Note: the PDK is modified. The flow below ran on ASAP7 with modified .lib files, in which the cells' delays, pin capacitances and power were randomly rescaled. The results are therefore not those of the original ASAP7. The other PDK files (.lef, .gds, wire RC) are unchanged.

## src/rtl/sp_bram_stim_gen.sv

```systemverilog
// sp_bram_stim_gen
// Stimulus sequencer for a single-port BRAM and its checker. It walks a fixed
// set of phases (fill, read-back, byte-mask write, read-back, same-address
// collision, LFSR random traffic, drain) and pulses done at the end.
//
// Handshake: start is a single-cycle request. It is accepted only while the
// sequencer is in IDLE and is ignored at every other time. busy is high for
// every cycle in which the sequence drives the BRAM. done is high for exactly
// one cycle, in the first IDLE cycle after the last drain cycle.
//
// Every output is a register loaded from next-state values, so the value on a
// port belongs to the cycle in which the BRAM samples it. The phase output
// carries the state register so that checkers can follow the FSM.
module sp_bram_stim_gen #(
  parameter int          DATA_WIDTH_A    = 16,
  parameter int          ADDR_WIDTH_A    = 4,
  parameter int          BYTEEN_WIDTH    = 2,
  parameter bit          WCLKE_POLARITY  = 1'b1,
  parameter bit          WE_POLARITY     = 1'b1,
  parameter bit          RE_POLARITY     = 1'b1,
  parameter bit          BYTEEN_POLARITY = 1'b1,
  parameter bit          ADDREN_POLARITY = 1'b1,
  parameter int          RANDOM_OPS      = 64,
  parameter logic [15:0] LFSR_SEED       = 16'hACE1,
  parameter int          DRAIN_CYCLES    = 3
) (
  input  logic                    clk,
  input  logic                    bram_rst,
  input  logic                    start,
  output logic                    wclke,
  output logic                    we,
  output logic                    re,
  output logic [ADDR_WIDTH_A-1:0] addr,
  output logic [BYTEEN_WIDTH-1:0] byteen,
  output logic [DATA_WIDTH_A-1:0] wdata_a,
  output logic                    addren,
  output logic                    busy,
  output logic                    done,
  output logic [2:0]              phase
);

  localparam int          DEPTH      = 1 << ADDR_WIDTH_A;
  // A zero seed would lock the LFSR at zero, so it falls back to the default.
  localparam logic [15:0] SEED       = (LFSR_SEED == 16'h0000) ? 16'hACE1 : LFSR_SEED;
  localparam logic [15:0] SWEEP_LAST = 16'(DEPTH - 1);
  localparam logic [15:0] RAND_LAST  = 16'(RANDOM_OPS - 1);
  // A drain length of zero still leaves one idle cycle before done.
  localparam logic [15:0] DRAIN_LAST = (DRAIN_CYCLES > 0) ? 16'(DRAIN_CYCLES - 1) : 16'h0000;
  localparam logic [15:0] BE_GROUPS  = 16'(BYTEEN_WIDTH);

  typedef enum logic [2:0] {
    S_IDLE    = 3'd0,
    S_W_FILL  = 3'd1,
    S_R_SWEEP = 3'd2,
    S_B_MASK  = 3'd3,
    S_COLLIDE = 3'd4,
    S_RANDOM  = 3'd5,
    S_DRAIN   = 3'd6
  } state_e;

  // Sequencer state. cnt_q is the address counter in the sweep phases and the
  // cycle counter in RANDOM and DRAIN. second_q marks that the read sweep has
  // already run once, which steers its exit to COLLIDE instead of B_MASK.
  state_e      state_q, state_d;
  logic [15:0] cnt_q, cnt_d;
  logic        second_q, second_d;
  logic [15:0] lfsr_q, lfsr_d;

  // Registered outputs.
  logic                    wclke_q, wclke_d;
  logic                    we_q, we_d;
  logic                    re_q, re_d;
  logic [ADDR_WIDTH_A-1:0] addr_q, addr_d;
  logic [BYTEEN_WIDTH-1:0] byteen_q, byteen_d;
  logic [DATA_WIDTH_A-1:0] wdata_q, wdata_d;
  logic                    addren_q, addren_d;
  logic                    busy_q, busy_d;
  logic                    done_q, done_d;

  // Active-true intent before polarity is applied.
  logic                    wclke_on, we_on, re_on, addren_on;
  logic [BYTEEN_WIDTH-1:0] be_on;

  // Byte pattern a[7:0] ^ k repeated across the data word.
  function automatic logic [DATA_WIDTH_A-1:0] byte_pattern(input logic [15:0] a,
                                                           input logic [7:0]  k);
    logic [7:0]              b;
    logic [DATA_WIDTH_A-1:0] r;
    b = a[7:0] ^ k;
    for (int i = 0; i < DATA_WIDTH_A; i++) r[i] = b[i % 8];
    return r;
  endfunction

  // 16-bit LFSR value repeated across the data word.
  function automatic logic [DATA_WIDTH_A-1:0] lfsr_pattern(input logic [15:0] l);
    logic [DATA_WIDTH_A-1:0] r;
    for (int i = 0; i < DATA_WIDTH_A; i++) r[i] = l[i % 16];
    return r;
  endfunction

  // Fibonacci LFSR, taps 16,14,13,11, shifting toward the MSB.
  function automatic logic [15:0] lfsr_next(input logic [15:0] l);
    return {l[14:0], l[15] ^ l[13] ^ l[12] ^ l[10]};
  endfunction

  // Next-state logic: phase sequencing, counters and LFSR stepping.
  always_comb begin
    state_d  = state_q;
    cnt_d    = cnt_q;
    second_d = second_q;
    lfsr_d   = lfsr_q;
    done_d   = 1'b0;
    case (state_q)
      S_IDLE: begin
        if (start) begin
          state_d  = S_W_FILL;
          cnt_d    = 16'h0000;
          second_d = 1'b0;
        end
      end
      S_W_FILL, S_R_SWEEP, S_B_MASK, S_COLLIDE: begin
        if (cnt_q == SWEEP_LAST) begin
          cnt_d = 16'h0000;
          case (state_q)
            S_W_FILL:  state_d = S_R_SWEEP;
            S_R_SWEEP: begin
              state_d  = second_q ? S_COLLIDE : S_B_MASK;
              second_d = 1'b1;
            end
            S_B_MASK:  state_d = S_R_SWEEP;
            default:   state_d = S_RANDOM;
          endcase
        end else begin
          cnt_d = cnt_q + 16'd1;
        end
      end
      S_RANDOM: begin
        // The current value has driven this cycle; step to the next one.
        lfsr_d = lfsr_next(lfsr_q);
        if (cnt_q == RAND_LAST) begin
          state_d = S_DRAIN;
          cnt_d   = 16'h0000;
        end else begin
          cnt_d = cnt_q + 16'd1;
        end
      end
      S_DRAIN: begin
        if (cnt_q == DRAIN_LAST) begin
          state_d = S_IDLE;
          cnt_d   = 16'h0000;
          done_d  = 1'b1;
        end else begin
          cnt_d = cnt_q + 16'd1;
        end
      end
      default: begin
        state_d = S_IDLE;
        cnt_d   = 16'h0000;
      end
    endcase
  end

  // Output decode for the cycle being entered, from next-state values.
  always_comb begin
    wclke_on  = 1'b0;
    we_on     = 1'b0;
    re_on     = 1'b0;
    addren_on = 1'b0;
    be_on     = '0;
    addr_d    = '0;
    wdata_d   = '0;
    case (state_d)
      S_W_FILL: begin
        wclke_on  = 1'b1;
        we_on     = 1'b1;
        addren_on = 1'b1;
        be_on     = '1;
        addr_d    = cnt_d[ADDR_WIDTH_A-1:0];
        wdata_d   = byte_pattern(cnt_d, 8'hA5);
      end
      S_R_SWEEP: begin
        re_on     = 1'b1;
        addren_on = 1'b1;
        addr_d    = cnt_d[ADDR_WIDTH_A-1:0];
      end
      S_B_MASK: begin
        wclke_on  = 1'b1;
        we_on     = 1'b1;
        addren_on = 1'b1;
        addr_d    = cnt_d[ADDR_WIDTH_A-1:0];
        wdata_d   = byte_pattern(cnt_d, 8'h3C);
        // One byte group per address, rotating with the address.
        for (int i = 0; i < BYTEEN_WIDTH; i++) be_on[i] = ((cnt_d % BE_GROUPS) == 16'(i));
      end
      S_COLLIDE: begin
        wclke_on  = 1'b1;
        we_on     = 1'b1;
        re_on     = 1'b1;
        addren_on = 1'b1;
        be_on     = '1;
        addr_d    = cnt_d[ADDR_WIDTH_A-1:0];
        wdata_d   = byte_pattern(cnt_d, 8'hC3);
      end
      S_RANDOM: begin
        wclke_on  = lfsr_d[0];
        we_on     = lfsr_d[0];
        re_on     = lfsr_d[1];
        addren_on = ~lfsr_d[15];
        be_on     = lfsr_d[BYTEEN_WIDTH+7:8];
        addr_d    = lfsr_d[ADDR_WIDTH_A+1:2];
        wdata_d   = lfsr_pattern(lfsr_d);
      end
      default: begin
        addr_d = '0;
      end
    endcase
    wclke_d  = wclke_on  ? WCLKE_POLARITY  : ~WCLKE_POLARITY;
    we_d     = we_on     ? WE_POLARITY     : ~WE_POLARITY;
    re_d     = re_on     ? RE_POLARITY     : ~RE_POLARITY;
    addren_d = addren_on ? ADDREN_POLARITY : ~ADDREN_POLARITY;
    byteen_d = BYTEEN_POLARITY ? be_on : ~be_on;
    busy_d   = (state_d != S_IDLE);
  end

  // State, counter, LFSR and output registers; reset aborts any sequence.
  always_ff @(posedge clk) begin
    if (bram_rst) begin
      state_q  <= S_IDLE;
      cnt_q    <= 16'h0000;
      second_q <= 1'b0;
      lfsr_q   <= SEED;
      wclke_q  <= ~WCLKE_POLARITY;
      we_q     <= ~WE_POLARITY;
      re_q     <= ~RE_POLARITY;
      addren_q <= ~ADDREN_POLARITY;
      byteen_q <= BYTEEN_POLARITY ? {BYTEEN_WIDTH{1'b0}} : {BYTEEN_WIDTH{1'b1}};
      addr_q   <= '0;
      wdata_q  <= '0;
      busy_q   <= 1'b0;
      done_q   <= 1'b0;
    end else begin
      state_q  <= state_d;
      cnt_q    <= cnt_d;
      second_q <= second_d;
      lfsr_q   <= lfsr_d;
      wclke_q  <= wclke_d;
      we_q     <= we_d;
      re_q     <= re_d;
      addren_q <= addren_d;
      byteen_q <= byteen_d;
      addr_q   <= addr_d;
      wdata_q  <= wdata_d;
      busy_q   <= busy_d;
      done_q   <= done_d;
    end
  end

  assign wclke   = wclke_q;
  assign we      = we_q;
  assign re      = re_q;
  assign addr    = addr_q;
  assign byteen  = byteen_q;
  assign wdata_a = wdata_q;
  assign addren  = addren_q;
  assign busy    = busy_q;
  assign done    = done_q;
  assign phase   = state_q;

endmodule
```

## config.mk

```make
export PLATFORM = asap7
export DESIGN_NAME = sp_bram_stim_gen
export DESIGN_NICKNAME = d
export VERILOG_FILES = /design/src/rtl/sp_bram_stim_gen.sv
export SDC_FILE = /design/constraint.sdc
export NUM_CORES = 1
export LEC_CHECK = 0
export BC_NLDM_LIB_FILES = /design/modified/asap7sc7p5t_AO_RVT_FF_nldm_211120.lib /design/modified/asap7sc7p5t_INVBUF_RVT_FF_nldm_220122.lib /design/modified/asap7sc7p5t_OA_RVT_FF_nldm_211120.lib /design/modified/asap7sc7p5t_SIMPLE_RVT_FF_nldm_211120.lib /design/modified/asap7sc7p5t_SEQ_RVT_FF_nldm_220123.lib
export BUFFER_PORTS_ARGS = -buffer_cell BUFx2_ASAP7_75t_R
export CAP_MARGIN = 25
export CELL_PAD_IN_SITES_DETAIL_PLACEMENT = 0
export CELL_PAD_IN_SITES_GLOBAL_PLACEMENT = 1
export CORE_UTILIZATION = 40
export CORNER = BC
export DETAILED_ROUTE_END_ITERATION = 6
export PLACE_DENSITY = 0.79
export SLEW_MARGIN = 20
export SYNTH_ARGS = -nofsm -noshare
export SYNTH_HDL_FRONTEND = slang
export SYNTH_SLANG_ARGS = --single-unit
```

## constraint.sdc

```tcl
# times in ps, capacitances in fF
create_clock -name clk -period 310 [get_ports clk]
set_input_delay 62 -clock clk [delete_from_list [all_inputs] [get_ports clk]]
set_output_delay 62 -clock clk [all_outputs]
set_load 2 [all_outputs]
```

## asap7_excerpts/config.mk

```make
# From asap7/config.mk (excerpt)
# A value set with ?= is a default, which the design's own settings replace.
export DONT_USE_CELLS          = *x1p*_ASAP7* *xp*_ASAP7*
export DONT_USE_CELLS          += SDF* ICG*
export PLACE_DENSITY ?= 0.60
export MIN_ROUTING_LAYER       ?= M2
export MIN_CLK_ROUTING_LAYER   ?= M4
export MAX_ROUTING_LAYER       ?= M7
```

## asap7_excerpts/tech.lef

```lef
# From asap7/lef/asap7_tech_1x_201209.lef (excerpt)
LAYER M2
  TYPE ROUTING ;
  DIRECTION HORIZONTAL ;
  WIDTH 0.018 ;
  PITCH 0.045 0.036 ;
END M2
LAYER M3
  TYPE ROUTING ;
  DIRECTION VERTICAL ;
  PITCH 0.036 ;
  WIDTH 0.018 ;
END M3
LAYER M4
  TYPE ROUTING ;
  DIRECTION HORIZONTAL ;
  PITCH 0.048 ;
  WIDTH 0.024 ;
END M4
LAYER M5
  TYPE ROUTING ;
  DIRECTION VERTICAL ;
  PITCH 0.048 ;
  WIDTH 0.024 ;
END M5
LAYER M6
  TYPE ROUTING ;
  DIRECTION HORIZONTAL ;
  PITCH 0.064 ;
  WIDTH 0.032 ;
END M6
LAYER M7
  TYPE ROUTING ;
  DIRECTION VERTICAL ;
  PITCH 0.064 ;
  WIDTH 0.032 ;
  TYPE ROUTING ;
  DIRECTION VERTICAL ;
END M7
# From asap7/lef/asap7sc7p5t_28_R_1x_220121a.lef (excerpt)
SITE asap7sc7p5t
  CLASS CORE ;
  SIZE 0.054 BY 0.270 ;
END asap7sc7p5t
```

## asap7_excerpts/setRC.tcl

```tcl
# From asap7/setRC.tcl (excerpt)
# kohm/um and fF/um, for estimates until the routed wires are extracted.
set_layer_rc -layer M2 -resistance 4.62311E-02 -capacitance 1.84542E-01
set_layer_rc -layer M3 -resistance 3.63251E-02 -capacitance 1.53955E-01
set_layer_rc -layer M4 -resistance 2.03083E-02 -capacitance 1.89434E-01
set_layer_rc -layer M5 -resistance 1.93005E-02 -capacitance 1.71593E-01
set_layer_rc -layer M6 -resistance 1.18619E-02 -capacitance 1.76146E-01
set_layer_rc -layer M7 -resistance 1.25311E-02 -capacitance 1.47030E-01
set_wire_rc -signal -resistance 3.23151E-02 -capacitance 1.73323E-01
set_wire_rc -clock -resistance 5.13971E-02 -capacitance 1.44549E-01
```

## asap7_excerpts/modified/cells.lib

```liberty
/* modified .lib: these are not the original PDK's values */
/* Excerpt of the modified library that the flow read. Cells: for some kinds of gate, the type with
   the most instances after synthesis of run 1. It also covers part of the worst setup path after
   synthesis of run 1. Delay tables are given for some arcs of that path, cut to the rows and
   columns near its slews and loads. The other tables are samples, cut to their first index points.
   All files have the units and conditions of the first. Everything else is left out. */
/* /design/modified/asap7sc7p5t_AO_RVT_FF_nldm_211120.lib (modified) */
library (asap7sc7p5t_AO_RVT_FF_nldm_211120) {
  delay_model : table_lookup;
  capacitive_load_unit (1,ff);
  leakage_power_unit : "1pW";
  time_unit : "1ps";
  voltage_unit : "1V";
  nom_voltage : 0.77;
  lu_table_template (delay_template_7x7_x1) {
    variable_1 : input_net_transition;
    variable_2 : total_output_net_capacitance;
  }
  cell (AOI21x1_ASAP7_75t_R) {
    area : 0.11664;
    leakage_power () {
      value : 75.945;
    }
    pin (Y) {
      direction : output;
      function : "(!A1 * !B) + (!A2 * !B)";
      timing () {
        related_pin : "A1";
        timing_sense : negative_unate;
        timing_type : combinational;
        cell_rise (delay_template_7x7_x1) {
          index_1 ("5, 10, 20");
          index_2 ("0.36, 0.72");
          values ( \
            "3.16311, 3.71232", \
            "3.66143, 4.27197", \
            "4.3432, 5.04621" \
          );
        }
      }
    }
    pin (A1) {
      direction : input;
      capacitance : 1.04142;
      rise_capacitance : 1.02756;
      fall_capacitance : 1.04142;
    }
    pin (A2) {
      direction : input;
      capacitance : 0.915407;
      rise_capacitance : 0.914626;
      fall_capacitance : 0.915407;
    }
    pin (B) {
      direction : input;
      capacitance : 1.04296;
      rise_capacitance : 1.04296;
      fall_capacitance : 1.04087;
    }
  }
}
/* /design/modified/asap7sc7p5t_INVBUF_RVT_FF_nldm_220122.lib (modified) */
library (asap7sc7p5t_INVBUF_RVT_FF_nldm_211120) {
  lu_table_template (delay_template_7x7_x1) {
    variable_1 : input_net_transition;
    variable_2 : total_output_net_capacitance;
  }
  cell (BUFx2_ASAP7_75t_R) {
    area : 0.0729;
    leakage_power () {
      value : 60.0152;
    }
    pin (Y) {
      direction : output;
      function : "A";
      timing () {
        related_pin : "A";
        timing_sense : positive_unate;
        timing_type : combinational;
        cell_rise (delay_template_7x7_x1) {
          index_1 ("5, 10");
          index_2 ("1.44, 2.88, 5.76");
          values ( \
            "8.72644, 10.2991, 13.0879", \
            "9.775, 11.3437, 14.1341" \
          );
        }
      }
    }
    pin (A) {
      direction : input;
      capacitance : 0.652057;
      rise_capacitance : 0.652057;
      fall_capacitance : 0.651678;
    }
  }
  cell (INVx1_ASAP7_75t_R) {
    area : 0.04374;
    leakage_power () {
      value : 30.6592;
    }
    pin (Y) {
      direction : output;
      function : "!A";
      timing () {
        related_pin : "A";
        timing_sense : negative_unate;
        timing_type : combinational;
        cell_rise (delay_template_7x7_x1) {
          index_1 ("5, 10, 20");
          index_2 ("0.72, 1.44, 2.88");
          values ( \
            "2.93439, 4.05016, 6.235", \
            "3.76945, 5.00027, 7.17527", \
            "4.95121, 6.58612, 9.16235" \
          );
        }
      }
    }
    pin (A) {
      direction : input;
      capacitance : 0.847808;
      rise_capacitance : 0.847761;
      fall_capacitance : 0.847808;
    }
  }
}
/* /design/modified/asap7sc7p5t_OA_RVT_FF_nldm_211120.lib (modified) */
library (asap7sc7p5t_OA_RVT_FF_nldm_211120) {
  lu_table_template (delay_template_7x7_x1) {
    variable_1 : input_net_transition;
    variable_2 : total_output_net_capacitance;
  }
  power_lut_template (power_template_7x7_x1) {
    variable_1 : input_transition_time;
    variable_2 : total_output_net_capacitance;
  }
  cell (OA21x2_ASAP7_75t_R) {
    area : 0.10206;
    leakage_power () {
      value : 125.497;
    }
    pin (Y) {
      direction : output;
      function : "(A1 * B) + (A2 * B)";
      timing () {
        related_pin : "A1";
        timing_sense : positive_unate;
        timing_type : combinational;
        cell_rise (delay_template_7x7_x1) {
          index_1 ("5, 10");
          index_2 ("1.44, 2.88, 5.76");
          values ( \
            "8.04785, 9.34998, 11.5804", \
            "8.79985, 10.1023, 12.331" \
          );
        }
      }
      internal_power () {
        related_pin : "B";
        when : "(!A1 * A2)";
        rise_power (power_template_7x7_x1) {
          index_1 ("5, 10, 20");
          index_2 ("1.44, 2.88");
          values ( \
            "0.170247, 0.178126", \
            "0.165621, 0.172977", \
            "0.161892, 0.167155" \
          );
        }
      }
    }
    pin (A1) {
      direction : input;
      capacitance : 0.674009;
      rise_capacitance : 0.665031;
      fall_capacitance : 0.674009;
    }
    pin (A2) {
      direction : input;
      capacitance : 0.706854;
      rise_capacitance : 0.706854;
      fall_capacitance : 0.706779;
    }
    pin (B) {
      direction : input;
      capacitance : 0.69359;
      rise_capacitance : 0.69359;
      fall_capacitance : 0.685885;
    }
  }
}
/* /design/modified/asap7sc7p5t_SIMPLE_RVT_FF_nldm_211120.lib (modified) */
library (asap7sc7p5t_SIMPLE_RVT_FF_nldm_250407) {
  lu_table_template (delay_template_7x7) {
    variable_1 : input_net_transition;
    variable_2 : total_output_net_capacitance;
  }
  power_lut_template (power_template_7x7) {
    variable_1 : input_transition_time;
    variable_2 : total_output_net_capacitance;
  }
  cell (AND2x2_ASAP7_75t_R) {
    area : 0.08748;
    cell_leakage_power : 100.528;
    leakage_power () {
      value : 100.528;
    }
    pin (Y) {
      direction : output;
      function : "(A * B)";
      internal_power () {
        related_pin : "B";
        rise_power (power_template_7x7) {
          index_1 ("5, 10");
          index_2 ("1.44, 2.88");
          values ( \
            "0.392682, 0.405795", \
            "0.386745, 0.398207" \
          );
        }
      }
    }
    pin (A) {
      direction : input;
      capacitance : 0.492008;
      rise_capacitance : 0.492008;
      fall_capacitance : 0.482185;
    }
    pin (B) {
      direction : input;
      capacitance : 0.502;
      rise_capacitance : 0.501241;
      fall_capacitance : 0.502;
    }
  }
  cell (AND2x4_ASAP7_75t_R) {
    area : 0.1458;
    pin (Y) {
      direction : output;
      function : "(A * B)";
      timing () {
        related_pin : "B";
        timing_sense : positive_unate;
        timing_type : combinational;
        cell_rise (delay_template_7x7) {
          index_1 ("5, 10");
          index_2 ("2.88, 5.76");
          values ( \
            "11.6608, 13.7325", \
            "12.8702, 14.9387" \
          );
        }
      }
    }
    pin (A) {
      direction : input;
      capacitance : 0.981612;
      rise_capacitance : 0.981612;
      fall_capacitance : 0.961942;
    }
    pin (B) {
      direction : input;
      capacitance : 0.945951;
      rise_capacitance : 0.944272;
      fall_capacitance : 0.945951;
    }
  }
  cell (NAND2x1_ASAP7_75t_R) {
    area : 0.08748;
    cell_leakage_power : 80.3251;
    leakage_power () {
      value : 80.3251;
    }
    pin (Y) {
      direction : output;
      function : "(!A) + (!B)";
      timing () {
        related_pin : "A";
        timing_sense : negative_unate;
        timing_type : combinational;
        cell_rise (delay_template_7x7) {
          index_1 ("5, 10, 20");
          index_2 ("0.72, 1.44");
          values ( \
            "4.42032, 5.5616", \
            "5.35457, 6.50267", \
            "7.00775, 8.37381" \
          );
        }
      }
    }
    pin (A) {
      direction : input;
      capacitance : 1.08977;
      rise_capacitance : 1.08977;
      fall_capacitance : 1.05576;
    }
    pin (B) {
      direction : input;
      capacitance : 1.09136;
      rise_capacitance : 1.08973;
      fall_capacitance : 1.09136;
    }
  }
  cell (NOR2x1_ASAP7_75t_R) {
    area : 0.08748;
    cell_leakage_power : 56.4237;
    leakage_power () {
      value : 56.4237;
    }
    pin (Y) {
      direction : output;
      function : "(!A * !B)";
      timing () {
        related_pin : "A";
        timing_sense : negative_unate;
        timing_type : combinational;
        cell_rise (delay_template_7x7) {
          index_1 ("5, 10, 20");
          index_2 ("0.72, 1.44, 2.88");
          values ( \
            "5.21697, 6.66946, 9.51034", \
            "6.15405, 7.6529, 10.508", \
            "7.36131, 9.14835, 12.3208" \
          );
        }
      }
    }
    pin (A) {
      direction : input;
      capacitance : 1.1657;
      rise_capacitance : 1.12644;
      fall_capacitance : 1.1657;
    }
    pin (B) {
      direction : input;
      capacitance : 1.18148;
      rise_capacitance : 1.18148;
      fall_capacitance : 1.17939;
    }
  }
  cell (OR2x2_ASAP7_75t_R) {
    area : 0.08748;
    cell_leakage_power : 84.3712;
    leakage_power () {
      value : 84.3712;
    }
    pin (Y) {
      direction : output;
      function : "(A) + (B)";
    }
    pin (A) {
      direction : input;
      capacitance : 0.533931;
      rise_capacitance : 0.522205;
      fall_capacitance : 0.533931;
    }
    pin (B) {
      direction : input;
      capacitance : 0.531999;
      rise_capacitance : 0.531999;
      fall_capacitance : 0.531468;
    }
  }
  cell (OR4x1_ASAP7_75t_R) {
    area : 0.10206;
    pin (Y) {
      direction : output;
      function : "(A) + (B) + (C) + (D)";
      timing () {
        related_pin : "D";
        timing_sense : positive_unate;
        timing_type : combinational;
        cell_fall (delay_template_7x7) {
          index_1 ("10, 20, 40");
          index_2 ("0.72, 1.44, 2.88, 5.76, 11.52");
          values ( \
            "24.9588, 27.6906, 32.1575, 39.6843, 53.0957", \
            "26.3897, 29.129, 33.5957, 41.1088, 54.5352", \
            "28.6474, 31.4449, 35.976, 43.5532, 56.9951" \
          );
        }
      }
    }
    pin (A) {
      direction : input;
      capacitance : 0.610945;
      rise_capacitance : 0.610945;
      fall_capacitance : 0.609503;
    }
    pin (B) {
      direction : input;
      capacitance : 0.57069;
      rise_capacitance : 0.559994;
      fall_capacitance : 0.57069;
    }
    pin (C) {
      direction : input;
      capacitance : 0.569471;
      rise_capacitance : 0.557689;
      fall_capacitance : 0.569471;
    }
    pin (D) {
      direction : input;
      capacitance : 0.586312;
      rise_capacitance : 0.573503;
      fall_capacitance : 0.586312;
    }
  }
  cell (OR5x1_ASAP7_75t_R) {
    area : 0.11664;
    pin (Y) {
      direction : output;
      function : "(A) + (B) + (C) + (D) + (E)";
      timing () {
        related_pin : "E";
        timing_sense : positive_unate;
        timing_type : combinational;
        cell_fall (delay_template_7x7) {
          index_1 ("5, 10, 20");
          index_2 ("1.44, 2.88, 5.76, 11.52");
          values ( \
            "32.9492, 37.8432, 45.9191, 59.9145", \
            "33.7355, 38.6399, 46.7097, 60.7056", \
            "35.1196, 40.0171, 48.0748, 62.0713" \
          );
        }
      }
    }
    pin (A) {
      direction : input;
      capacitance : 0.527626;
      rise_capacitance : 0.527626;
      fall_capacitance : 0.525855;
    }
    pin (B) {
      direction : input;
      capacitance : 0.485905;
      rise_capacitance : 0.475308;
      fall_capacitance : 0.485905;
    }
    pin (C) {
      direction : input;
      capacitance : 0.484041;
      rise_capacitance : 0.47293;
      fall_capacitance : 0.484041;
    }
    pin (D) {
      direction : input;
      capacitance : 0.484418;
      rise_capacitance : 0.472445;
      fall_capacitance : 0.484418;
    }
    pin (E) {
      direction : input;
      capacitance : 0.522334;
      rise_capacitance : 0.509597;
      fall_capacitance : 0.522334;
    }
  }
  cell (XNOR2x2_ASAP7_75t_R) {
    area : 0.16038;
    cell_leakage_power : 219.198;
    leakage_power () {
      value : 219.198;
    }
    pin (Y) {
      direction : output;
      function : "(A * B) + (!A * !B)";
    }
    pin (A) {
      direction : input;
      capacitance : 1.04977;
      rise_capacitance : 1.04356;
      fall_capacitance : 1.04977;
    }
    pin (B) {
      direction : input;
      capacitance : 0.98391;
      rise_capacitance : 0.98391;
      fall_capacitance : 0.89067;
    }
  }
  cell (XOR2x2_ASAP7_75t_R) {
    area : 0.16038;
    pin (Y) {
      direction : output;
      function : "(A * !B) + (!A * B)";
      timing () {
        related_pin : "B";
        timing_sense : non_unate;
        timing_type : combinational;
        cell_rise (delay_template_7x7) {
          index_1 ("10, 20");
          index_2 ("1.44, 2.88");
          values ( \
            "23.3607, 25.7764", \
            "26.0841, 28.4976" \
          );
        }
      }
    }
    pin (A) {
      direction : input;
      capacitance : 0.965951;
      rise_capacitance : 0.891157;
      fall_capacitance : 0.965951;
    }
    pin (B) {
      direction : input;
      capacitance : 1.04929;
      rise_capacitance : 1.04929;
      fall_capacitance : 1.04294;
    }
  }
}
/* /design/modified/asap7sc7p5t_SEQ_RVT_FF_nldm_220123.lib (modified) */
library (asap7sc7p5t_SEQ_RVT_FF_nldm_220123) {
  lu_table_template (delay_template_7x7) {
    variable_1 : input_net_transition;
    variable_2 : total_output_net_capacitance;
  }
  power_lut_template (passive_power_template_7x1) {
    variable_1 : input_transition_time;
  }
  cell (DFFHQNx1_ASAP7_75t_R) {
    area : 0.2916;
    leakage_power () {
      value : 119.051;
    }
    pin (QN) {
      direction : output;
      function : "IQN";
      timing () {
        related_pin : "CLK";
        timing_sense : non_unate;
        timing_type : rising_edge;
        cell_fall (delay_template_7x7) {
          index_1 ("5, 10");
          index_2 ("2.88, 5.76");
          values ( \
            "24.108, 29.2468", \
            "24.9951, 30.1333" \
          );
        }
      }
    }
    pin (CLK) {
      direction : input;
      capacitance : 0.626412;
      rise_capacitance : 0.620939;
      fall_capacitance : 0.626412;
      internal_power () {
        when : "(!D * !QN)";
        fall_power (passive_power_template_7x1) {
          index_1 ("5, 10, 20");
          values ( \
            "0.481759, 0.47787, 0.474409" \
          );
        }
      }
    }
    pin (D) {
      direction : input;
      capacitance : 0.74562;
      rise_capacitance : 0.74562;
      fall_capacitance : 0.743107;
    }
    ff (IQN,IQNN) {
      clocked_on : "CLK";
      next_state : "!D";
    }
  }
}
```

Results with the modified .lib:
# After elaboration in Yosys (flattened, before gate mapping)
# Cells that the tools add are included.
# W data, S select, Z words.
[op_classes]
addsub = 1
mul = 0
div_mod_pow = 0
n_lt_le_gt_ge = 0
eq_ne = 17
shift = 0
muxes = 27
n_bitwise = 8
reduce_logical = 12
[op_table]
columns = ["cell", "count"]
rows = [
  ["$pmux W16 S4", 2],
  ["$mux W16", 5],
  ["$add A16 B1 Y16 const B", 1],
  ["$eq A16 B2 Y1 const B", 1],
  ["$eq A16 B4 Y1 const B", 1],
  ["$eq A16 B6 Y1 const B", 1],
  ["$logic_not A16 Y1", 1],
  ["$eq A3 B3 Y1 const B", 5],
  ["$mux W3", 5],
  ["$eq A3 B2 Y1 const B", 4],
  ["$not A4 Y4", 3],
  ["$pmux W3 S4", 1],
  ["$pmux W1 S2", 4],
  ["$pmux W4 S2", 1],
  ["$reduce_or A2 Y1", 4],
  ["$reduce_or A4 Y1", 2],
  ["$mux W1", 7],
  ["$eq A3 B1 Y1 const B", 2],
  ["$ne A2 B2 Y1 const B", 3],
  ["$pmux W2 S3", 1],
  ["$pmux W3 S2", 1],
  ["$reduce_and A4 Y1", 1],
  ["$logic_not A3 Y1", 1],
  ["$reduce_bool A3 Y1", 1],
  ["4 further kinds", 7],
]
[word_totals]
register_bits = 63
latch_bits = 0
ram_bits = 0
mem_bits_ro = 0
input_bits = 3
output_inout_bits = 31
wordCells = 78
memories = 0

# Depth between registers and ports, before layout
# Gate-level depths: netlist of run 1.
[logic_depth]
depth_word = 9
ltp_mapped = 11
mapped_depth_nobuf = 7

# Least setup slack after synthesis of run 1
# OpenSTA, ideal clock, no wires.
[synth_timing]
kind = "register to register"
from = "register cnt_q[1]"
to = "register cnt_q[15]"
setup_ps = 8.6
arrival_ps = 235.0
required_time_ps = 301.4
setup_slack_ps = 66.4
path_stages_with_launch = 8
path_buffers = 0
period_less_slack_ps = 243.6
cell_sequence = "DFFHQNx1 OR3x1 OR4x1 OR4x1 OR5x1 OR4x1 XOR2x2 AND2x4"
[synth_via]
elab_chain_len = 3
elab_cells_between_ends = 8
classes_between = "add/sub (1); eq/ne (3); mux (4)"
[synth_lines]
columns = ["item", "line_no", "text"]
rows = [
  ["start, declared", "65", "logic [15:0] cnt_q, cnt_d;"],
  ["start signal, assigned", "243", "cnt_q <= cnt_d;"],
  ["$add A16 B1 Y16 (tied with other cells)", "134, 144, 153", ""],
  ["$mux W16, on equally long branches", "148, 122, 140", ""],
  ["$pmux W16 S4 (*)", "113", "case (state_q)"],
]
# Mark *: on every way between the ends. The rest lies on a longest branch, timed or not.
# A chain may end at the register's enable or synchronous reset.

# Final worst setup path of run 1
[layout_timing]
from = "register cnt_q[0]"
to = "register cnt_q[15]"
# Same word-level chain as after synthesis.

# Use of the excerpt's cells after synthesis of run 1
[synth_cell_usage]
columns = ["cell_type", "count", "total_area_um2"]
rows = [
  ["DFFHQNx1", 63, 18.371],
  ["AND2x2", 40, 3.499],
  ["INVx1", 39, 1.706],
  ["NAND2x1", 23, 2.012],
  ["OA21x2", 20, 2.041],
  ["NOR2x1", 19, 1.662],
  ["BUFx2", 19, 1.385],
  ["AOI21x1", 15, 1.750],
  ["OR2x2", 12, 1.050],
  ["OR4x1", 8, 0.816],
  ["XNOR2x2", 5, 0.802],
  ["XOR2x2", 3, 0.481],
  ["OR5x1", 2, 0.233],
  ["AND2x4", 1, 0.146],
  ["types not in the excerpt (17)", 111, 13.341],
  ["all cells", 380, 49.295],
]

# Cell delays on the worst setup path before layout of run 1
# OpenSTA, ideal clock, no wires.
[synth_launch]
kind = "register to register"
launch_clock_arrival_ps = 0.0
[synth_path_arcs]
columns = ["cell_type", "arc", "edges", "input_transition_ps", "fanout", "load_fF", "arc_delay_ps"]
rows = [
  ["DFFHQNx1", "CLK -> QN", "rise -> fall", 0.0, 6, 5.71, 28.3],
  ["OR3x1", "B -> Y", "fall -> fall", 22.0, 6, 4.35, 31.8],
  ["OR4x1", "D -> Y", "fall -> fall", 24.6, 4, 3.65, 36.2],
  ["OR4x1", "D -> Y", "fall -> fall", 23.2, 4, 2.75, 33.6],
  ["OR5x1", "E -> Y", "fall -> fall", 19.1, 5, 3.33, 41.2],
  ["OR4x1", "D -> Y", "fall -> fall", 23.5, 2, 1.57, 29.9],
  ["XOR2x2", "B -> Y", "fall -> rise", 13.7, 1, 0.94, 23.5],
  ["AND2x4", "B -> Y", "rise -> rise", 7.0, 1, 0.75, 10.6],
]
[synth_capture]
arrival_ps = 235.0
required_time_ps = 301.4
setup_slack_ps = 66.4

Results with the modified .lib:
==> flow_metrics.tcl, run 1 <==
set metrics [dict create \
    avgSynthCellArea_sq_um 0.130 \
    synthCells 380 \
    insertion_delay_ps 32 \
    post-synth-top-area-cell "DFFHQNx1" \
    crit_type "reg2reg" \
    netlist_top_cells_area "DFFHQNx1 (37%), AND2x2 (7.1%), OA31x2 (5.8%)" \
    synthesis.area_sq_um 49.3 \
    synthMostInstantiatedCell "DFFHQNx1" \
    synth_common_cells "DFFHQNx1 (63), AND2x2 (40), INVx1 (39), AND3x1 (30), NAND2x1 (23)" \
    num_rows 40 \
    outcome "completed" \
    hold_ws_ps 24.0 \
    power_switching_uw 177 \
    tightest_slew_ps 79.3 \
    finalCritPeriodShare 0.818 \
    cp_num_buf_inv 0 \
    io_pins 34 \
    arrival_ps 281 \
    seq_area_frac_synth 0.373 \
    firstDrtPassIters 4 \
    cts_resized 0 \
    vias 3305 \
    worst_path_dominant_cell_family "simple AND/OR/NAND/NOR gates" \
    post-cts-setup-buffers 0 \
    grt.overflow.total 0 \
    ys_ff_latch 63 \
    ys.flop_type "DFFHQNx1" \
    clk_pin_slew_ps 13 \
    timing.fmax_ghz 3.94 \
    detailed_place_hpwl_um 684 \
    seq_power_share 0.450 \
    post-route-util 0.453 \
    cts_root_buf "BUFx4" \
    async_flop_share 0 \
    placed_cell_area_sq_um 52.7 \
    htree_levels 3 \
    grt_usage 0.0684 \
    fp.dieH_um 13.1 \
    grt_max_degree 22 \
    final_nets 409 \
    comb_power_share 0.122 \
    post-route-drc-count 0 \
    synthDistinctLibCells 31 \
    fin_worst_skew_ps 2.38 \
    fp.dieW_um 13.1 \
    yosys_warnings 1 \
    internal_power_uw 293 \
    start_util 0.412 \
    vdd_drop_max_mv 3.72 \
    p_per_area_mw_per_mm2 8700 \
    syn_nets 383 \
    clock-sinks 63 \
    crit_top_cell "OR4x1" \
    cts_tree "done" \
    hold_buffers 0 \
    slew_viol_final 0 \
    finalHoldViolCount 0 \
    num_antenna_cells 0 \
    crit_fanout 7 \
    coreArea_sq_um 120 \
    die_area_sq_um 172 \
    setup_viol 0 \
    hold_class "reg2reg" \
    io_buffers 33 \
    numCtsBuffers 9 \
    switching_share 0.377 \
    tns_ps 0 \
    post-place-ws_ps 56.0 \
    cp_slowest_cell "OR5x1" \
    leakagePower_nw 33.0 \
    power_frac_clock 0.427 \
    wl_per_cell_um 1.89 \
    clockBufferDepth 2 \
    startpoint_type "flop" \
    viasPerCell 6.73 \
    fin_crit_ps 254 \
    n_fill_cell 577 \
    critPathRequiredTime_ps 337 \
    path_cells "OR3x1 > OR4x1 > OR4x1 > OR5x1 > OR4x1 > XOR2x2 > AND2x4" \
    yosysTopAreaCellShare 0.373 \
    final_antenna_net_count 0 \
    maxCapViolations 0 \
    grt_pass1_vias 2952 \
    gp_congestion 0.575 \
    slowest_delay_ps 43 \
    drive_gt1_frac 0.375 \
    area_growth_pct 9.76 \
    grt_first_pass_wirelength_um 1460 \
    rsz0062_at_grt "false" \
    relSlewSlack 0.752 \
    wl_um 927 \
    drt-initial-drc-count 100 \
    setup_ws_ps 56.3 \
    design_area_sq_um 54.1 \
    endpoint_kind "flop" \
]
[path summary, 6_finish.rpt]
check / from / slack, ps / endpoint / cells after the start
setup / recovery: cnt_q[0] / 56 / cnt_q[15] / 7
hold / removal: lfsr_q[3] / 24 / lfsr_q[3] / 1
setup reg to reg: cnt_q[0] / 56 / cnt_q[15] / 7
hold reg to reg: lfsr_q[3] / 24 / lfsr_q[3] / 1
[state kept, by name (all words and copies together) (netlist names)]
| register | flops |
|---|---|
| done | 1 |
| phase | 3 |
| busy | 1 |
| wdata_a | 16 |
| addr | 4 |
| re | 1 |
| byteen | 2 |
| addren | 1 |
| cnt_q | 16 |
| lfsr_q | 16 |
| second_q | 1 |
| we | 1 |
[kinds of logic (layout without fill, tap and decap cells)]
logic type             after synthesis  after routing  share of synthesized area
AO/OA/AOI/OAI                       88             88                      0.229
flip-flops                          63             63                      0.373
buffers and inverters               59             90                     0.0657
AND/OR/NAND/NOR                    162            162                      0.307
XOR/XNOR                             8              8                     0.0260
[cells in the final DEF (no fill, tap or decap), types with 2 or more instances in the layout]
| cell type | count |
|---|---|
| AND3x1 | 30 |
| OA31x2 | 13 |
| AO32x1 | 5 |
| OR2x2 | 12 |
| OA211x2 | 4 |
| AND4x1 | 12 |
| OR3x1 | 7 |
| OA22x2 | 4 |
| XNOR2x2 | 5 |
| OA21x2 | 20 |
| OAI21x1 | 8 |
| AO21x1 | 14 |
| AOI21x1 | 15 |
| BUFx4 | 9 |
| NAND2x1 | 23 |
| BUFx3 | 2 |
| OR4x1 | 8 |
| NOR2x1 | 19 |
| INVx1 | 39 |
| BUFx2 | 34 |
| OR5x1 | 2 |
| NOR3x1 | 6 |
| AOI211x1 | 2 |
| DFFHQNx1 | 63 |
| INVx2 | 3 |
| XOR2x2 | 3 |
| AND2x2 | 40 |
[per-stage QoR]
step	cells	total power, mW
6_report	491	0.471
5_1_grt	491	0.485
4_1_cts	491	0.473
3_5_place_dp	475	0.276
3_3_place_gp	475	0.276
2_1_floorplan	380	0.267
[routing by layer]
| layer | up-vias | routed length [um] | track usage |
|---|---|---|---|
| M7 | - | 0 | 0 |
| M6 | 2 | 0 | 0 |
| M4 | 23 | 97 | 0.0291 |
| M5 | 3 | 22 | 0.0218 |
| M3 | 172 | 415 | 0.122 |
| M2 | 1751 | 390 | 0.164 |
| M1 | 1354 | - | - |
[power groups by stage]
stage | Combinational (mW) | Clock (mW) | Sequential, mW
floorplan | 0.0502 | 0 | 0.216
global placement | 0.0573 | 0 | 0.218
detailed placement | 0.0575 | 0 | 0.218
CTS | 0.0577 | 0.204 | 0.212
global route | 0.0606 | 0.213 | 0.212
finish | 0.0576 | 0.201 | 0.212
[area by class of cell]
cell class	instances	area, sq um	share of cell area
Inverter	39	1.71	0.0315
Sequential cell	63	18.4	0.340
Clock buffer	10	0.991	0.0183
Clock inverter	6	0.437	0.00808
Tap cell	80	2.33	0.0431
Timing Repair Buffer	35	2.58	0.0477
Multi-Input combinational cell	258	27.7	0.512
(Power assumes the default switching activity.)
==> run 2: changes to the inputs <==
- clock period: 310 -> 250 ps (I/O delays scaled with it)
Results with the modified .lib:
==> flow_metrics.tcl, run 2 (synthesis results as in run 1) <==
set metrics [dict create \
    outcome "completed" \
    grt_pass1_vias 3013 \
    htree_levels 3 \
    clk_pin_slew_ps 13 \
    n_fill_cell 590 \
    switching_share 0.372 \
    die_area_sq_um 172 \
    wl_per_cell_um 1.85 \
    internal_power_uw 375 \
    crit_fanout 5 \
    setup_viol 0 \
    m4WireLength_um 95 \
    worst_path_dominant_cell_family "simple AND/OR/NAND/NOR gates" \
    use_m4 0.0199 \
    timing.fmax_ghz 4.33 \
    crit_type "reg2reg" \
    finalHoldViolCount 0 \
    reg2reg_slack_ps 19 \
    setup_ws_ps 18.9 \
    final_nets 416 \
    coreArea_sq_um 120 \
    power_switching_uw 222 \
    grt_first_pass_wirelength_um 1480 \
    cp_slowest_cell "OR5x1" \
    p_per_area_mw_per_mm2 10900 \
    drt-m2-wl_um 386 \
    comb_power_share 0.124 \
    io_pins 34 \
    hold_buffers 0 \
    grtUsagem3 0.123 \
    endpoint_kind "flop" \
    use_m2 0.172 \
    wl_um 919 \
    insertion_delay_ps 33 \
    io_buffers 33 \
    cts_root_buf "BUFx4" \
    drive_gt1_frac 0.385 \
    maxCapViolations 0 \
    critPathRequiredTime_ps 277 \
    post-place-ws_ps 18.8 \
    fin_cells 498 \
    rsz0062_at_grt "false" \
    clock-sinks 63 \
    clockBufferDepth 2 \
    detailed_place_hpwl_um 689 \
    num_rows 40 \
    cts_tree "done" \
    r2r_cells 7 \
    mostFrequentLayoutCells "DFFHQNx1 (63), AND2x2 (40), INVx1 (39)" \
    drt-initial-drc-count 70 \
    final_antenna_net_count 0 \
    tightest_slew_ps 56.0 \
    vdd_drop_max_mv 5.75 \
    numCtsBuffers 9 \
    placedCellCount 482 \
    startpoint_type "flop" \
    crit_top_cell "OR4x1" \
    regToRegEndpoint "cnt_q[15]" \
    whs_endpoint "lfsr_q[3]" \
    area_growth_pct 11.2 \
    cts_resized 0 \
    firstDrtPassIters 4 \
    grt.busiest_layer "M2" \
    start_util 0.412 \
    layout_commonest_cell "DFFHQNx1" \
    cp_num_buf_inv 0 \
    arrival_ps 258 \
    fin_crit_ps 231 \
    min_from "lfsr_q[3]" \
    wl_m3_um 413 \
    power_frac_clock 0.438 \
    min_path_cells 1 \
    num_antenna_cells 0 \
    grt_max_degree 22 \
    hold_class "reg2reg" \
    slowest_delay_ps 43 \
    power_uw 597 \
    seq_power_share 0.438 \
    slew_viol_final 0 \
    post-route-drc-count 0 \
    r2r-start "cnt_q[2]" \
    grt.overflow.total 0 \
    viasPerCell 6.61 \
    tns_ps 0 \
    grt_usage 0.0694 \
    finalCritPeriodShare 0.924 \
    fp.dieH_um 13.1 \
    fp.dieW_um 13.1 \
    relSlewSlack 0.825 \
    vias 3290 \
    post-cts-setup-buffers 0 \
    gp_congestion 0.569 \
    fin_worst_skew_ps 3.03 \
    path_cells "OR3x1 > OR4x1 > OR4x1 > OR5x1 > OR4x1 > XOR2x2 > AND2x4" \
    leakagePower_nw 33.6 \
]
==> run 2: per-layer routing <==
| metal | part of all wire | up-vias |
|---|---|---|
| M1 | - | 1368 |
| M2 | 0.42 | 1751 |
| M3 | 0.45 | 154 |
| M4 | 0.10 | 17 |
| M5 | 0.025 | 0 |
| M6 | 0 | 0 |
| M7 | 0 | - |
==> run 2: final cells by class <==
type / count / area (sq um) / area share
tap: 80 / 2.33 / 0.0426
multi-input combinational: 258 / 27.7 / 0.505
clock inverter: 5 / 0.379 / 0.00691
inverter: 39 / 1.71 / 0.0311
timing repair buffer: 42 / 3.19 / 0.0582
clock buffer: 11 / 1.15 / 0.0210
sequential: 63 / 18.4 / 0.335
==> run 2: power groups by stage <==
stage,combinational (mW),clock [mW],sequential [mW]
2_1_floorplan,0.0622,0,0.268
3_3_place_gp,0.0742,0,0.270
3_5_place_dp,0.0743,0,0.270
4_1_cts,0.0743,0.264,0.262
5_1_grt,0.0781,0.276,0.262
6_report,0.0742,0.261,0.262
==> run 2: worst reg2reg max path, stage by stage, from the launching register on <==
cell and delay [ps]:
DFFHQNx1 29, OR3x1 25, OR4x1 29, OR4x1 34
OR5x1 43, OR4x1 31, XOR2x2 24, AND2x4 11
==> run 2: worst max-delay path by stage <==
stage,endpoint,slack [ps],start,depth (start not counted)
5_1_grt,cnt_q[15],13,cnt_q[2],7
2_1_floorplan,cnt_q[15],6,cnt_q[1],7
3_3_place_gp,cnt_q[15],22,cnt_q[2],7
3_5_place_dp,cnt_q[15],19,cnt_q[2],7
4_1_cts,cnt_q[15],21,cnt_q[2],7
6_report,cnt_q[15],19,cnt_q[2],7
==> run 2: metrics by stage <==
| stage | instance area (sq um) | utilization | hold WS (ps) |
|---|---|---|---|
| after detailed placement | 53.3 | 0.446 | 23.6 |
| after global routing | 54.8 | 0.459 | 25.4 |
| after global placement | 53.3 | 0.446 | 23.6 |
| after floorplan | 49.3 | - | 22.5 |
| after CTS | 54.8 | 0.459 | 24.0 |
| final | 54.8 | 0.459 | 23.8 |
==> run 3: changes to the inputs <==
- CORE_MARGIN: default -> 2.5
Results with the modified .lib:
==> flow_metrics.tcl, run 3 (synthesis results as in run 1) <==
set metrics [dict create \
    ff_latch_area_sq_um 18.4 \
    layout_commonest_cell "DFFHQNx1" \
    finalCritPeriodShare 0.886 \
    numCtsBuffers 9 \
    power_uw 595 \
    viasPerCell 6.65 \
    gp_congestion 0.556 \
    fp.dieH_um 16.1 \
    coreArea_sq_um 119 \
    critPathRequiredTime_ps 278 \
    startpoint_type "flop" \
    final_antenna_net_count 0 \
    post-route-drc-count 0 \
    reg2reg_slack_ps 28 \
    grt.overflow.total 0 \
    clock-sinks 63 \
    endpoint_kind "flop" \
    placed_cell_area_sq_um 53.3 \
    crit_type "reg2reg" \
    n_fill_cell 631 \
    post-route-util 0.461 \
    regToRegEndpoint "cnt_q[15]" \
    fin_worst_skew_ps 2.28 \
    tightest_slew_ps 58.8 \
    fin_cells 498 \
    hold_ws_ps 23.6 \
    post-cts-setup-buffers 0 \
    slew_viol_final 0 \
    cts_root_buf "BUFx4" \
    htree_levels 3 \
    r2r_cells 7 \
    num_antenna_cells 0 \
    multi_input_area_sq_um 27.7 \
    insertion_delay_ps 32 \
    whs_endpoint "lfsr_q[3]" \
    drive_gt1_frac 0.385 \
    drt-m2-wl_um 438 \
    grt_usage 0.0452 \
    clk_pin_slew_ps 13 \
    vias 3311 \
    final_nets 416 \
    io_buffers 33 \
    wl_per_cell_um 1.97 \
    drt-initial-drc-count 65 \
    grt_max_degree 22 \
    crit_fanout 5 \
    setup_ws_ps 28.5 \
    vdd_drop_max_mv 4.55 \
    hold_buffers 0 \
    timing.fmax_ghz 4.51 \
    grt_pass1_vias 2943 \
    wl_m3_um 447 \
    maxCapViolations 0 \
    grt_first_pass_wirelength_um 1520 \
    design_area_sq_um 54.8 \
    io_pins 34 \
    relSlewSlack 0.816 \
    start_util 0.414 \
    min_from "lfsr_q[3]" \
    wl_um 981 \
    leakagePower_nw 33.7 \
    cts_tree "done" \
    detailed_place_hpwl_um 752 \
    fin_crit_ps 222 \
    finalHoldViolCount 0 \
    cts_resized 0 \
    clockBufferDepth 2 \
    arrival_ps 249 \
    placedCellCount 482 \
    area_growth_pct 11.2 \
    die_area_sq_um 259 \
    r2r-start "cnt_q[2]" \
    fp.dieW_um 16.1 \
    post-place-ws_ps 18.2 \
    num_rows 40 \
    min_path_cells 1 \
    p_per_area_mw_per_mm2 10900 \
    m4WireLength_um 73 \
    mostFrequentLayoutCells "DFFHQNx1 (63), AND2x2 (40), INVx1 (39)" \
    hold_class "reg2reg" \
    rsz0062_at_grt "false" \
    tns_ps 0 \
    firstDrtPassIters 3 \
    setup_viol 0 \
    outcome "completed" \
]
==> run 3: cell types whose count changed in the layout (fill, tap and decap cells not counted) <==
cell,before,now
BUFx2,33,34
INVx3,0,2
INVx4,3,1
INVx5,0,1
BUFx4f,2,1
INVx2,2,1
==> run 3: worst max-delay path by stage <==
stage / start / to / cells past startpoint
after floorplan: cnt_q[1] / cnt_q[15] / 7
after global placement: start / cnt_q[15] / 8
after detailed placement: start / cnt_q[15] / 8
after CTS: cnt_q[2] / cnt_q[15] / 7
after global routing: cnt_q[2] / cnt_q[15] / 7
final: cnt_q[2] / cnt_q[15] / 7
==> run 3: area by class of cell <==
class	count	area share
Multi-Input combinational cell	258	0.505
Sequential cell	63	0.335
Timing Repair Buffer	42	0.0583
Tap cell	80	0.0426
Inverter	39	0.0311
Clock buffer	11	0.0202
Clock inverter	5	0.00718
==> run 3: layer usage <==
metal / global-route usage / vias up / share of wire
M2: 0.105 / 1772 / 0.45
M4: 0.0175 / 22 / 0.074
M6: 0 / 0 / 0
M7: 0 / - / 0
M5: 0.0149 / 0 / 0.022
M3: 0.0829 / 149 / 0.46
M1: - / 1368 / -
==> run 3: report_power, final <==
group | internal (mW) | leakage [nW] | total, mW | switching (mW)
combinational | 0.0272 | 24.9 | 0.0745 | 0.0472
sequential | 0.258 | 7.91 | 0.262 | 0.00388
clock | 0.0872 | 0.823 | 0.259 | 0.172
total | 0.372 | 33.7 | 0.595 | 0.223
==> run 3: critical path, cell delays in order (launching register included) <==
cell      delay (ps)
DFFHQNx1          22
OR3x1             23
OR4x1             29
OR4x1             34
OR5x1             43
OR4x1             31
XOR2x2            24
AND2x4            11
